File: config.mk
export PLATFORM = ihp-sg13g2
export DESIGN_NAME = shift_rs_sequencer
export DESIGN_NICKNAME = d
export VERILOG_FILES = /design/src/rtl/shifter_pkg.sv /design/src/rtl/rs_shift_step.sv /design/src/rtl/shift_rs_sequencer.sv
export SDC_FILE = /design/constraint.sdc
export NUM_CORES = 1
export LEC_CHECK = 0
export BUFFER_PORTS_ARGS = -buffer_cell sg13g2_buf_2
export CAP_MARGIN = 5
export CORE_UTILIZATION = 45
export CTS_CLUSTER_SIZE = 4
export DETAILED_ROUTE_END_ITERATION = 10
export PLACE_DENSITY = 0.62
export SLEW_MARGIN = 20
export SYNTH_ARGS = -nofsm -noshare
export SYNTH_HDL_FRONTEND = slang
export SYNTH_HIERARCHICAL = 1
export SYNTH_SLANG_ARGS = --single-unit
File: constraint.sdc
create_clock -name clk_i -period 2.13 [get_ports clk_i]
set_clock_uncertainty 0.1 [all_clocks]
set_input_delay 0 -clock clk_i [delete_from_list [all_inputs] [get_ports clk_i]]
set_output_delay 0 -clock clk_i [all_outputs]
set_load 0.01 [all_outputs]
File: src/rtl/shifter_pkg.sv
// Shared definitions for the register-specified shift sequencer: shift codes,
// controller states and the per-type shift-distance clamp.
package shifter_pkg;

    localparam logic [1:0] SH_LSL = 2'b00;
    localparam logic [1:0] SH_LSR = 2'b01;
    localparam logic [1:0] SH_ASR = 2'b10;
    localparam logic [1:0] SH_ROR = 2'b11;

    localparam int LSL_LSR_MAX = 33;
    localparam int ASR_MAX     = 32;

    typedef enum logic [1:0] {
        ST_IDLE   = 2'd0,
        ST_REQ_RS = 2'd1,
        ST_SHIFT  = 2'd2,
        ST_DONE   = 2'd3
    } state_t;

    // Clamped distances make every large-amount case a plain bit-serial shift:
    // one extra logical step past 32 clears the carry, ASR saturates at 32,
    // and ROR reduces modulo 32 with 0 meaning a full rotation.
    function automatic logic [5:0] clamp_rem(input logic [1:0] shift_type,
                                             input logic [7:0] amt);
        logic [5:0] rem;
        case (shift_type)
            SH_LSL, SH_LSR: rem = (amt > 8'(LSL_LSR_MAX)) ? 6'(LSL_LSR_MAX) : amt[5:0];
            SH_ASR:         rem = (amt > 8'(ASR_MAX)) ? 6'(ASR_MAX) : amt[5:0];
            default:        rem = (amt[4:0] == 5'd0) ? 6'd32 : {1'b0, amt[4:0]};
        endcase
        return rem;
    endfunction

endpackage

File: src/rtl/rs_shift_step.sv
// One combinational shift step of 0..STEP_BITS positions; carry-out is the
// last bit shifted out, or the incoming carry when nothing moves.
module rs_shift_step
    import shifter_pkg::*;
#(
    parameter int STEP_BITS = 8,
    parameter int N_W       = $clog2(STEP_BITS + 1)
) (
    input  logic [31:0]    value,
    input  logic [1:0]     shift_type,
    input  logic [N_W-1:0] n,
    input  logic           carry,
    output logic [31:0]    result,
    output logic           carry_out
);

    logic [63:0] lsl_ext;
    logic [63:0] lsr_ext;
    logic [63:0] asr_ext;
    logic [63:0] rot_ext;

    always_comb begin
        // Widened operands keep the bit just past the result boundary for carry.
        lsl_ext = {32'd0, value} << n;
        lsr_ext = {value, 32'd0} >> n;
        asr_ext = $unsigned($signed({value, 32'd0}) >>> n);
        rot_ext = {value, value} >> n;

        result    = value;
        carry_out = carry;
        if (n != '0) begin
            case (shift_type)
                SH_LSL: begin
                    result    = lsl_ext[31:0];
                    carry_out = lsl_ext[32];
                end
                SH_LSR: begin
                    result    = lsr_ext[63:32];
                    carry_out = lsr_ext[31];
                end
                SH_ASR: begin
                    result    = asr_ext[63:32];
                    carry_out = asr_ext[31];
                end
                default: begin
                    result    = rot_ext[31:0];
                    carry_out = rot_ext[31];
                end
            endcase
        end
    end

endmodule

File: src/rtl/shift_rs_sequencer.sv
// Multi-cycle controller for shifts by a register amount: borrows a register-file
// read port for Rs, then shifts Rm up to STEP_BITS places per cycle.
module shift_rs_sequencer
    import shifter_pkg::*;
#(
    parameter int STEP_BITS = 8,
    parameter int DATA_W    = 32
) (
    input  logic              clk_i,
    input  logic              reset_i,
    input  logic              start_i,
    input  logic              flush_i,
    input  logic [1:0]        shift_type_i,
    input  logic [3:0]        rs_addr_i,
    input  logic [DATA_W-1:0] rm_data_i,
    input  logic              carry_in_i,
    output logic              rf_req_o,
    output logic [3:0]        rf_addr_o,
    input  logic              rf_gnt_i,
    input  logic [DATA_W-1:0] rf_data_i,
    output logic              stall_o,
    output logic              busy_o,
    output logic              done_o,
    output logic [DATA_W-1:0] result_o,
    output logic              carry_o
);

    localparam int         N_W      = $clog2(STEP_BITS + 1);
    localparam logic [5:0] STEP_REM = 6'(STEP_BITS);

    state_t            state_reg, state_next;
    logic [DATA_W-1:0] value_reg;
    logic              carry_reg;
    logic [1:0]        type_reg;
    logic [3:0]        rs_addr_reg;
    logic [5:0]        rem_reg;
    logic [DATA_W-1:0] result_reg;
    logic              carry_out_reg;

    logic              latch_en, load_rem, fin_zero, step_en, fin_step;
    logic [7:0]        amt;
    logic [5:0]        n_rem;
    logic [5:0]        rem_after;
    logic [DATA_W-1:0] step_value;
    logic              step_carry;
    logic              rf_data_unused;

    // Only the low byte of Rs is a shift amount.
    assign amt            = rf_data_i[7:0];
    assign rf_data_unused = ^rf_data_i[DATA_W-1:8];
    assign n_rem          = (rem_reg > STEP_REM) ? STEP_REM : rem_reg;
    assign rem_after      = rem_reg - n_rem;

    rs_shift_step #(.STEP_BITS(STEP_BITS)) u_step (
        .value      (value_reg),
        .shift_type (type_reg),
        .n          (n_rem[N_W-1:0]),
        .carry      (carry_reg),
        .result     (step_value),
        .carry_out  (step_carry)
    );

    always_ff @(posedge clk_i or posedge reset_i) begin
        if (reset_i) state_reg <= ST_IDLE;
        else         state_reg <= state_next;
    end

    always_comb begin
        state_next = state_reg;
        latch_en   = 1'b0;
        load_rem   = 1'b0;
        fin_zero   = 1'b0;
        step_en    = 1'b0;
        fin_step   = 1'b0;
        case (state_reg)
            ST_IDLE: begin
                if (start_i && !flush_i) begin
                    state_next = ST_REQ_RS;
                    latch_en   = 1'b1;
                end
            end
            ST_REQ_RS: begin
                if (flush_i) begin
                    state_next = ST_IDLE;
                end else if (rf_gnt_i) begin
                    if (amt == 8'd0) begin
                        state_next = ST_DONE;
                        fin_zero   = 1'b1;
                    end else begin
                        state_next = ST_SHIFT;
                        load_rem   = 1'b1;
                    end
                end
            end
            ST_SHIFT: begin
                if (flush_i) begin
                    state_next = ST_IDLE;
                end else begin
                    step_en = 1'b1;
                    if (rem_after == 6'd0) begin
                        state_next = ST_DONE;
                        fin_step   = 1'b1;
                    end
                end
            end
            default: state_next = ST_IDLE;
        endcase

        rf_req_o = (state_reg == ST_REQ_RS);
        busy_o   = (state_reg != ST_IDLE);
        done_o   = (state_reg == ST_DONE);
        stall_o  = ((state_reg == ST_IDLE) && start_i && !flush_i) ||
                   (state_reg == ST_REQ_RS) || (state_reg == ST_SHIFT);
    end

    always_ff @(posedge clk_i or posedge reset_i) begin
        if (reset_i) begin
            value_reg     <= '0;
            carry_reg     <= 1'b0;
            type_reg      <= SH_LSL;
            rs_addr_reg   <= '0;
            rem_reg       <= '0;
            result_reg    <= '0;
            carry_out_reg <= 1'b0;
        end else begin
            if (latch_en) begin
                value_reg   <= rm_data_i;
                carry_reg   <= carry_in_i;
                type_reg    <= shift_type_i;
                rs_addr_reg <= rs_addr_i;
            end
            if (load_rem) rem_reg <= clamp_rem(type_reg, amt);
            if (step_en) begin
                value_reg <= step_value;
                carry_reg <= step_carry;
                rem_reg   <= rem_after;
            end
            // Result registers change only on entry to DONE and hold otherwise.
            if (fin_zero) begin
                result_reg    <= value_reg;
                carry_out_reg <= carry_reg;
            end
            if (fin_step) begin
                result_reg    <= step_value;
                carry_out_reg <= step_carry;
            end
        end
    end

    assign rf_addr_o = rs_addr_reg;
    assign result_o  = result_reg;
    assign carry_o   = carry_out_reg;

endmodule

# Word level (Yosys, flattened, before mapping)
# Cells that the tools add are included.
word_totals:
  ff_bits: 80
  inputBits: 76
  out_inout_bits: 41
op_classes:
  n_addsub: 1
  n_lt_le_gt_ge: 3
  eq_ne: 8
  shift: 4
  muxes: 41
  n_reduce_logical: 18
ops:
  columns: ["operator", "n"]
  rows:
  - ["2-to-1 mux 32 bit", 5]
  - ["one-hot mux 32 bit (3 select lines)", 1]
  - [">> shifter 64 x 4 -> 32 bit", 1]
  - [">> shifter 64 x 4 -> 64 bit", 1]
  - [">>> shifter 64 x 4 -> 64 bit", 1]
  - ["2-to-1 mux 6 bit", 6]
  - ["<< shifter 32 x 4 -> 33 bit", 1]
  - ["2-to-1 mux 1 bit", 21]
  - ["> comparator 8 x 6 -> 1 bit, second input constant", 2]
  - ["one-hot mux 6 bit (2 select lines)", 1]
  - ["2-to-1 mux 2 bit", 5]
  - ["zero test 8 bit", 1]
  - ["nonzero test 2 bit", 4]
  - ["equality test 2 bit, second input constant", 3]
  - ["> comparator 6 x 4 -> 1 bit, second input constant", 1]
  - ["zero test 6 bit", 1]
  - ["one-hot mux 2 bit (3 select lines)", 1]
  - ["subtractor 6 bit", 1]
  - ["zero test 5 bit", 1]
  - ["equality test 2 x 1 -> 1 bit, second input constant", 2]
  - ["zero test 2 bit", 2]
  - ["nonzero test 4 bit", 1]
  - ["logical AND 1 bit", 3]
  - ["inequality test 3 x 2 -> 1 bit, second input constant", 1]
  - ["other kinds (7)", 8]

# Depth between registers and ports, before layout
# Gate-level depths: netlist of run 1.
depth:
  word_depth: 8
  ltp_mapped: 13
  depth_no_buf: 10

# Cells and area by module
# Netlist of run 1, hierarchy kept.
by_module_without_submodules:
  columns: ["module", "n_inst", "cells_each", "area_per_inst_um2"]
  rows:
  - ["shift_rs_sequencer", 1, 316, 7569.6]
  - ["rs_shift_step", 1, 457, 6803.3]

# Worst setup path before layout of run 1
# Ideal clock, no wire load.
synth_path:
  path_kind: "register to register"
  startpoint: "reg rem_reg[4]"
  endpoint: "reg result_reg[28], in the netlist result_o[28]"
  setup_ns: 0.122
  arrival_time_ns: 1.526
  required_ns: 1.908
  setup_slack_ns: 0.382
  stages_incl_launch_ff: 12
  synth_period_minus_slack_ns: 1.748
  cell_sequence: "dfrbpq_1 or2_1 nor2_1 inv_1 nor2_1 buf_16 buf_4 mux4_1 mux2_1 a221oi_1 a21oi_1 mux2_1"
synth_lines:
  columns: ["element", "line_no", "source"]
  rows:
  - ["start, declared", "shift_rs_sequencer.sv:36", "logic [5:0] rem_reg;"]
  - ["start signal, assigned", "shift_rs_sequencer.sv:132", "if (load_rem) rem_reg <= clamp_rem(type_reg, amt);"]
  - ["start signal, assigned", "shift_rs_sequencer.sv:136", "rem_reg <= rem_after;"]
  - ["> comparator 6 x 4 -> 1 bit *", "shift_rs_sequencer.sv:51", "assign n_rem = (rem_reg > STEP_REM) ? STEP_REM : rem_reg;"]
  - ["2-to-1 mux 6 bit *", "shift_rs_sequencer.sv:51", null]
  - ["named net n_rem[3]", "shift_rs_sequencer.sv:42", "logic [5:0] n_rem;"]
  - [">> shifter 64 x 4 -> 32 bit, or another cell as far along", "rs_shift_step.sv:27", "rot_ext = {value, value} >> n;"]
  - ["one-hot mux 32 bit (3 select lines)", "rs_shift_step.sv:32", "case (shift_type)"]
  - ["2-to-1 mux 32 bit *", "rs_shift_step.sv:31", "if (n != '0) begin"]
  - ["named net step_value[28]", "shift_rs_sequencer.sv:44", "logic [DATA_W-1:0] step_value;"]
  - ["2-to-1 mux 32 bit *", "shift_rs_sequencer.sv:143", "if (fin_step) begin"]
  - ["end signal, assigned", "shift_rs_sequencer.sv:140", "result_reg <= value_reg;"]
  - ["end signal, assigned", "shift_rs_sequencer.sv:144", "result_reg <= step_value;"]
  - ["end, declared", "shift_rs_sequencer.sv:37", "logic [DATA_W-1:0] result_reg;"]
# Mark *: on every way through the listed nets, which the timed path passes. The rest lies on a longest branch.
# A chain may end at the register's enable or synchronous reset.

# Worst setup path in the final report of run 1
layout_path:
  startpoint: "reg rem_reg[5]"
  endpoint: "reg result_reg[27], in the netlist result_o[27]"
# Same word-level chain as after synthesis.

==> metrics.yaml, run 1 <==
synth_top_area_frac: 0.273
maxSlewHeadroom: 0.802
r2r_slack_ns: 0.11
grt_antenna_before_repair: 0
layoutNonFillerInstCount: 993
p_sw_mw: 4.73
setup_violations: 0
arrival_ns: 2.10
grt.total_usage: 0.0964
setup_tns_ns: 0
wl_metal4_um: 1690
p_comb_frac: 0.605
die_width_um: 214
maxCapViolCount: 0
ios: 117
routed_wl_um: 33100
rows: 46
top_layer: "Metal5"
required_ns: 2.21
portBuffers: 92
grt_pass1_wl_um: 50700
holdCritStartpoint: "rf_data_i[5]"
reg2reg_depth: 12
first_pass_iters: 5
area_growth_pct: 18.4
antenna_left: 0
p_int_mw: 8.01
gp_congestion: 0.523
tightest_slew_ns: 0.496
ys_types: 34
nWellTaps: 0
violations: "fanout limit"
grt_max_degree: 17
ir_drop_mv: 12.0
clock-sinks: 80
initialDrtViolationCount: 420
clockRootBuffer: "buf_8"
p_clk_frac: 0.126
cts_tree: "done"
antenna_cells: 0
grt_setup_unrepaired: "false"
drive_gt1_frac: 0.173
slew_violations: 0
grt.overflow.total: 0
max_clock_freq_ghz: 0.495
core_um2: 31000
reg2reg_from: "rem_reg[5]"
syn_area_um2: 14400
drt-vias-per-instance: 7.05
end_kind: "flop"
wl_per_cell_um: 33.4
final_common_cell: "mux2_1"
vias: 6996
synth_fp_nets: 849
hold_end: "rem_reg[0]"
min_path_cells: 5
drv_fanout: 1
metal3WireLength_um: 14700
hold_class: "input port to flop"
critPathKind: "flop to flop"
fin_nets: 1071
grt_pass1_vias: 7223
leakagePower_nw: 1010
ys_ff_latch: 80
crit_path_start_kind: "flop"
synth_area_per_cell_um2: 18.6
drc: 0
yosysSeqAreaShare: 0.273
netlist_instances: 773
yosysTopAreaCell: "dfrbpq_1"
p_per_area_nw_per_um2: 749
place_hpwl_um: 26600
finalHoldViolCount: 0
cts_htree_levels: 4
die_h_um: 214
fin_crit_sh: 0.949
layout_common_cells: "mux2_1, buf_1, buf_2, dfrbpq_1, a21oi_1"
r2r_end: "result_o[27]"
seq_power_share: 0.269
outcome: "complete, but fails checks"
crit_fanout: 8
wl_metal2_um: 16700
numCtsBuffers: 17
clk_path_buf_depth: 2
worstSkewPairLatency_ns: 0.30
placed_cells_incl_taps: 924
initial_core_util: 0.464
synthTopCellsByArea: "dfrbpq_1, mux2_1, mux4_1, a21oi_1, nand2_1"
finalCriticalPeriod_ns: 2.02
cts.clk_slew.worst_paths_ns: 0.03
dieArea_um2: 45700
synth_warnings: 4
switching_share: 0.371
## critical path, cell delays in order (launching register included)
cell	delay [ns]
dfrbpq_1	0.19
or2_1	0.13
nor2_1	0.08
inv_2	0.06
nor2_2	0.07
buf_8	0.11
buf_8	0.10
buf_4	0.14
mux2_1	0.22
mux4_1	0.24
a221oi_1	0.19
a21oi_1	0.12
mux2_1	0.15
## stage by stage
stage	cell area, um^2	total power [mW]	setup slack [ns]	hold WS (ns)	utilization
2_1_floorplan	14400	8.93	0.382	0.0242	-
3_3_place_gp	15400	10.8	0.113	0.0948	0.497
3_5_place_dp	15400	10.9	0.0442	0.0930	0.497
4_1_cts	17000	12.7	0.0414	0.000184	0.548
5_1_grt	17000	13.5	0.0158	0.0249	0.550
6_report	17000	12.7	0.108	0.0253	0.550
## kinds of logic after synthesis
family | synth area share
mux | 0.428
compound gates | 0.0945
simple gates | 0.109
flops | 0.273
buf+inv | 0.0958
## routing by layer
metal / global-route usage / up-vias
Metal1: - / 3442
Metal2: 0.237 / 3289
Metal3: 0.155 / 263
Metal4: 0.00203 / 2
Metal5: 0 / -
## cell type report
type                    count  area, um^2
repair buffers            298        3160
fillers                  1639       13900
flip-flops and latches     80        3920
multi-input cells         581        9090
inverters                  17        98.0
clock buffers              17         749
## synthesized netlist by cell type (all sizes together)
cell / n
mux2: 211
buf: 95
dfrbpq: 80
a21oi: 63
mux4: 61
nand2: 47
nor2: 39
o21ai: 26
a22oi: 19
inv: 17
nor3: 17
a221oi: 15
and2: 14
nor2b: 13
nand3: 12
or2: 11
a21o: 10
nand2b: 7
nor4: 6
or3: 4
nand3b: 2
or4: 2
and3: 1
nand4: 1
## worst max path at each step
stage | slack (ns) | startpoint | cells past startpoint | end
after detailed placement | 0.04 | rem_reg[4] | 14 | result_o[29]
after CTS | 0.04 | rem_reg[4] | 14 | result_o[27]
final | 0.11 | rem_reg[5] | 12 | result_o[27]
after floorplan | 0.38 | rem_reg[4] | 11 | result_o[28]
after global routing | 0.02 | rem_reg[5] | 13 | result_o[29]
after global placement | 0.11 | rem_reg[4] | 12 | carry_reg
## power by group through the flow
stage                     clock [mW]  sequential, mW  combinational, mW
after detailed placement           0            3.45               7.45
final                           1.61            3.42               7.71
after floorplan                    0            3.32               5.61
after global routing            1.70            3.51               8.28
after CTS                       1.64            3.44               7.59
after global placement             0            3.41               7.35
## timing repair
action	CTS	global route
resized for setup	0	10
hold endpoints to repair	52	0
hold buffers	51	0
endpoints found under the setup margin	0	51
setup buffers	0	1
No activity file was read; power rests on OpenSTA's default activity.
==> run 2, diff against run 1 <==
- CORE_ASPECT_RATIO: default -> 1.2
==> run 2 against run 1 <==
Against the previous run: the flow still finishes with violations (fanout limit); first-iteration DRC count rose by 11%; sequential power about the same; via count up 2.5%; combinational power up 3.6%; wire length up 1.7%; non-clock buffer count increased by 35; highest routed layer is now Metal4.
==> metrics.yaml, run 2 (same netlist as run 1, synthesis figures left out) <==
grt_setup_unrepaired: "true"
routed_wl_um: 33700  # +1.7%
drc: 0  # unchanged
critPathKind: "flop to flop"
tightest_slew_ns: 0.404  # -0.0920 ns
r2r_slack_ns: 0.09  # -0.02 ns
rows: 51  # +11%
cp_slowest_cell: "mux4_1"
setup_tns_ns: 0  # unchanged
arrival_ns: 2.11  # about the same
reg2reg_depth: 14  # +2
die_width_um: 198  # -7.3%
placed_cells_incl_taps: 942  # +1.9%
final_common_cell: "mux2_1"
outcome: "complete, but fails checks"
clk_path_buf_depth: 2  # unchanged
leakagePower_nw: 1000  # -1.0%
initialDrtViolationCount: 466  # +11%
vias: 7168  # +2.5%
dieArea_um2: 45700  # +0.12%
grt_antenna_before_repair: 0  # unchanged
hold_class: "input port to flop"
grt_max_degree: 17  # unchanged
fin_area_um2: 17400  # +2.3%
numCtsBuffers: 17  # unchanged
clockRootBuffer: "buf_8"
finalCriticalPeriod_ns: 2.04  # +0.0159 ns
grt.total_usage: 0.0971  # +0.000658
portBuffers: 92  # unchanged
wl_per_cell_um: 32.8  # -1.8%
finalHoldViolCount: 0  # unchanged
layout_common_cells: "mux2_1, buf_1, buf_2, dfrbpq_1, mux4_1"
layoutNonFillerInstCount: 1028  # +3.5%
worstSkewPairLatency_ns: 0.31  # about the same
maxCapViolCount: 0  # unchanged
crit_chain: "or2_1 > nor2_2 > inv_2 > nor2_2 > buf_8 > buf_8 > buf_4 > mux2_2 > buf_1 > mux4_1 > a221oi_1 > a21o_1 > a22oi_1 > mux2_1"
ir_drop_mv: 15.8  # +31%
grt.overflow.total: 0  # unchanged
end_kind: "flop"
initial_core_util: 0.458  # -0.00599
power_mw: 13.0  # +2.4%
ios: 117  # unchanged
fin_nets: 1106  # +3.3%
cts_htree_levels: 4  # unchanged
p_per_area_nw_per_um2: 749  # about the same
drive_gt1_frac: 0.181  # +0.00772
crit_path_start_kind: "flop"
first_pass_iters: 5  # unchanged
required_ns: 2.20  # about the same
setup_violations: 0  # unchanged
area_growth_pct: 21.2
drv_fanout: 1  # unchanged
maxSlewHeadroom: 0.839  # +0.0367
dpl_cell_area_um2: 15500  # +0.84%
crit_fanout: 7  # -1
antenna_cells: 0  # unchanged
slew_violations: 0  # unchanged
core_um2: 31400  # +1.3%
gp_congestion: 0.555  # +6.1%
cp_slowest_stage_delay_ns: 0.20  # -0.04 ns
grt_pass1_wl_um: 51700  # +1.9%
max_clock_freq_ghz: 0.491  # -0.78%
die_h_um: 231  # +8.0%
cts_tree: "done"
fin_crit_sh: 0.957  # +0.00748
cts.clk_slew.worst_paths_ns: 0.03  # about the same
min_path_cells: 5  # unchanged
violations: "fanout limit"
drt-vias-per-instance: 6.97  # -1.0%
clock-sinks: 80  # unchanged
grt_pass1_vias: 7345  # +1.7%
place_hpwl_um: 26700  # +0.57%
whs_ns: 0.157  # +0.132 ns
nWellTaps: 0  # unchanged
antenna_left: 0  # unchanged
run 2: cell types whose count changed in the layout (fill, tap and decap cells not counted), sizes merged:
| cell | previous run | this run |
|---|---|---|
| dlygate4sd3 | 51 | 56 |
| buf | 264 | 294 |
run 2: where the power goes:
group          switching (mW)  internal (mW)
Combinational            3.88           4.11
Sequential              0.435           3.00
Clock                   0.492           1.13
run 2: final cells by class:
cell class | instances | area, um^2
timing repair buffer | 333 | 3540
clock buffer | 17 | 749
inverter | 17 | 98.0
fill | 1721 | 14000
sequential | 80 | 3920
multi-input combinational | 581 | 9110
run 2: per-layer routing:
metal | track usage | vias to the layer above | wire, um
Metal5 | 0 | - | 0
Metal4 | 0.00426 | 0 | 1490
Metal3 | 0.146 | 225 | 14000
Metal2 | 0.248 | 3431 | 18200
Metal1 | - | 3512 | -
run 2: worst max-delay path, delay by kind of cell (launching register included):
family	cells	cell delay, ns
multiplexers	3	0.54
flip-flops	1	0.18
AND/OR/NAND/NOR	3	0.28
AO/OA/AOI/OAI	3	0.36
buffers and inverters	5	0.46
run 2: worst paths after layout:
| check | start | endpoint |
|---|---|---|
| setup / recovery | rem_reg[4] | result_o[29] |
| hold / removal | start_i | carry_reg |
| min in group asynchronous | reset_i | value_reg[3] |
| setup reg to reg | rem_reg[4] | result_o[29] |
| max in group asynchronous | reset_i | value_reg[20] |
| hold reg to reg | rf_addr_o[0] | rf_addr_o[0] |
run 2: timing repair:
action                                 in CTS  in global routing
hold buffers                               51                  5
endpoints found under the hold margin      47                 13
gates resized for setup                     0                 27
setup endpoints to repair                   0                 66
setup buffers                               0                 13
run 2: stage by stage:
step	setup WS, ns	utilization
3_3_place_gp	0.0239	0.495
6_report	0.0922	0.555
5_1_grt	-0.00275	0.555
4_1_cts	0.00784	0.545
3_5_place_dp	0.0257	0.495
2_1_floorplan	0.382	-
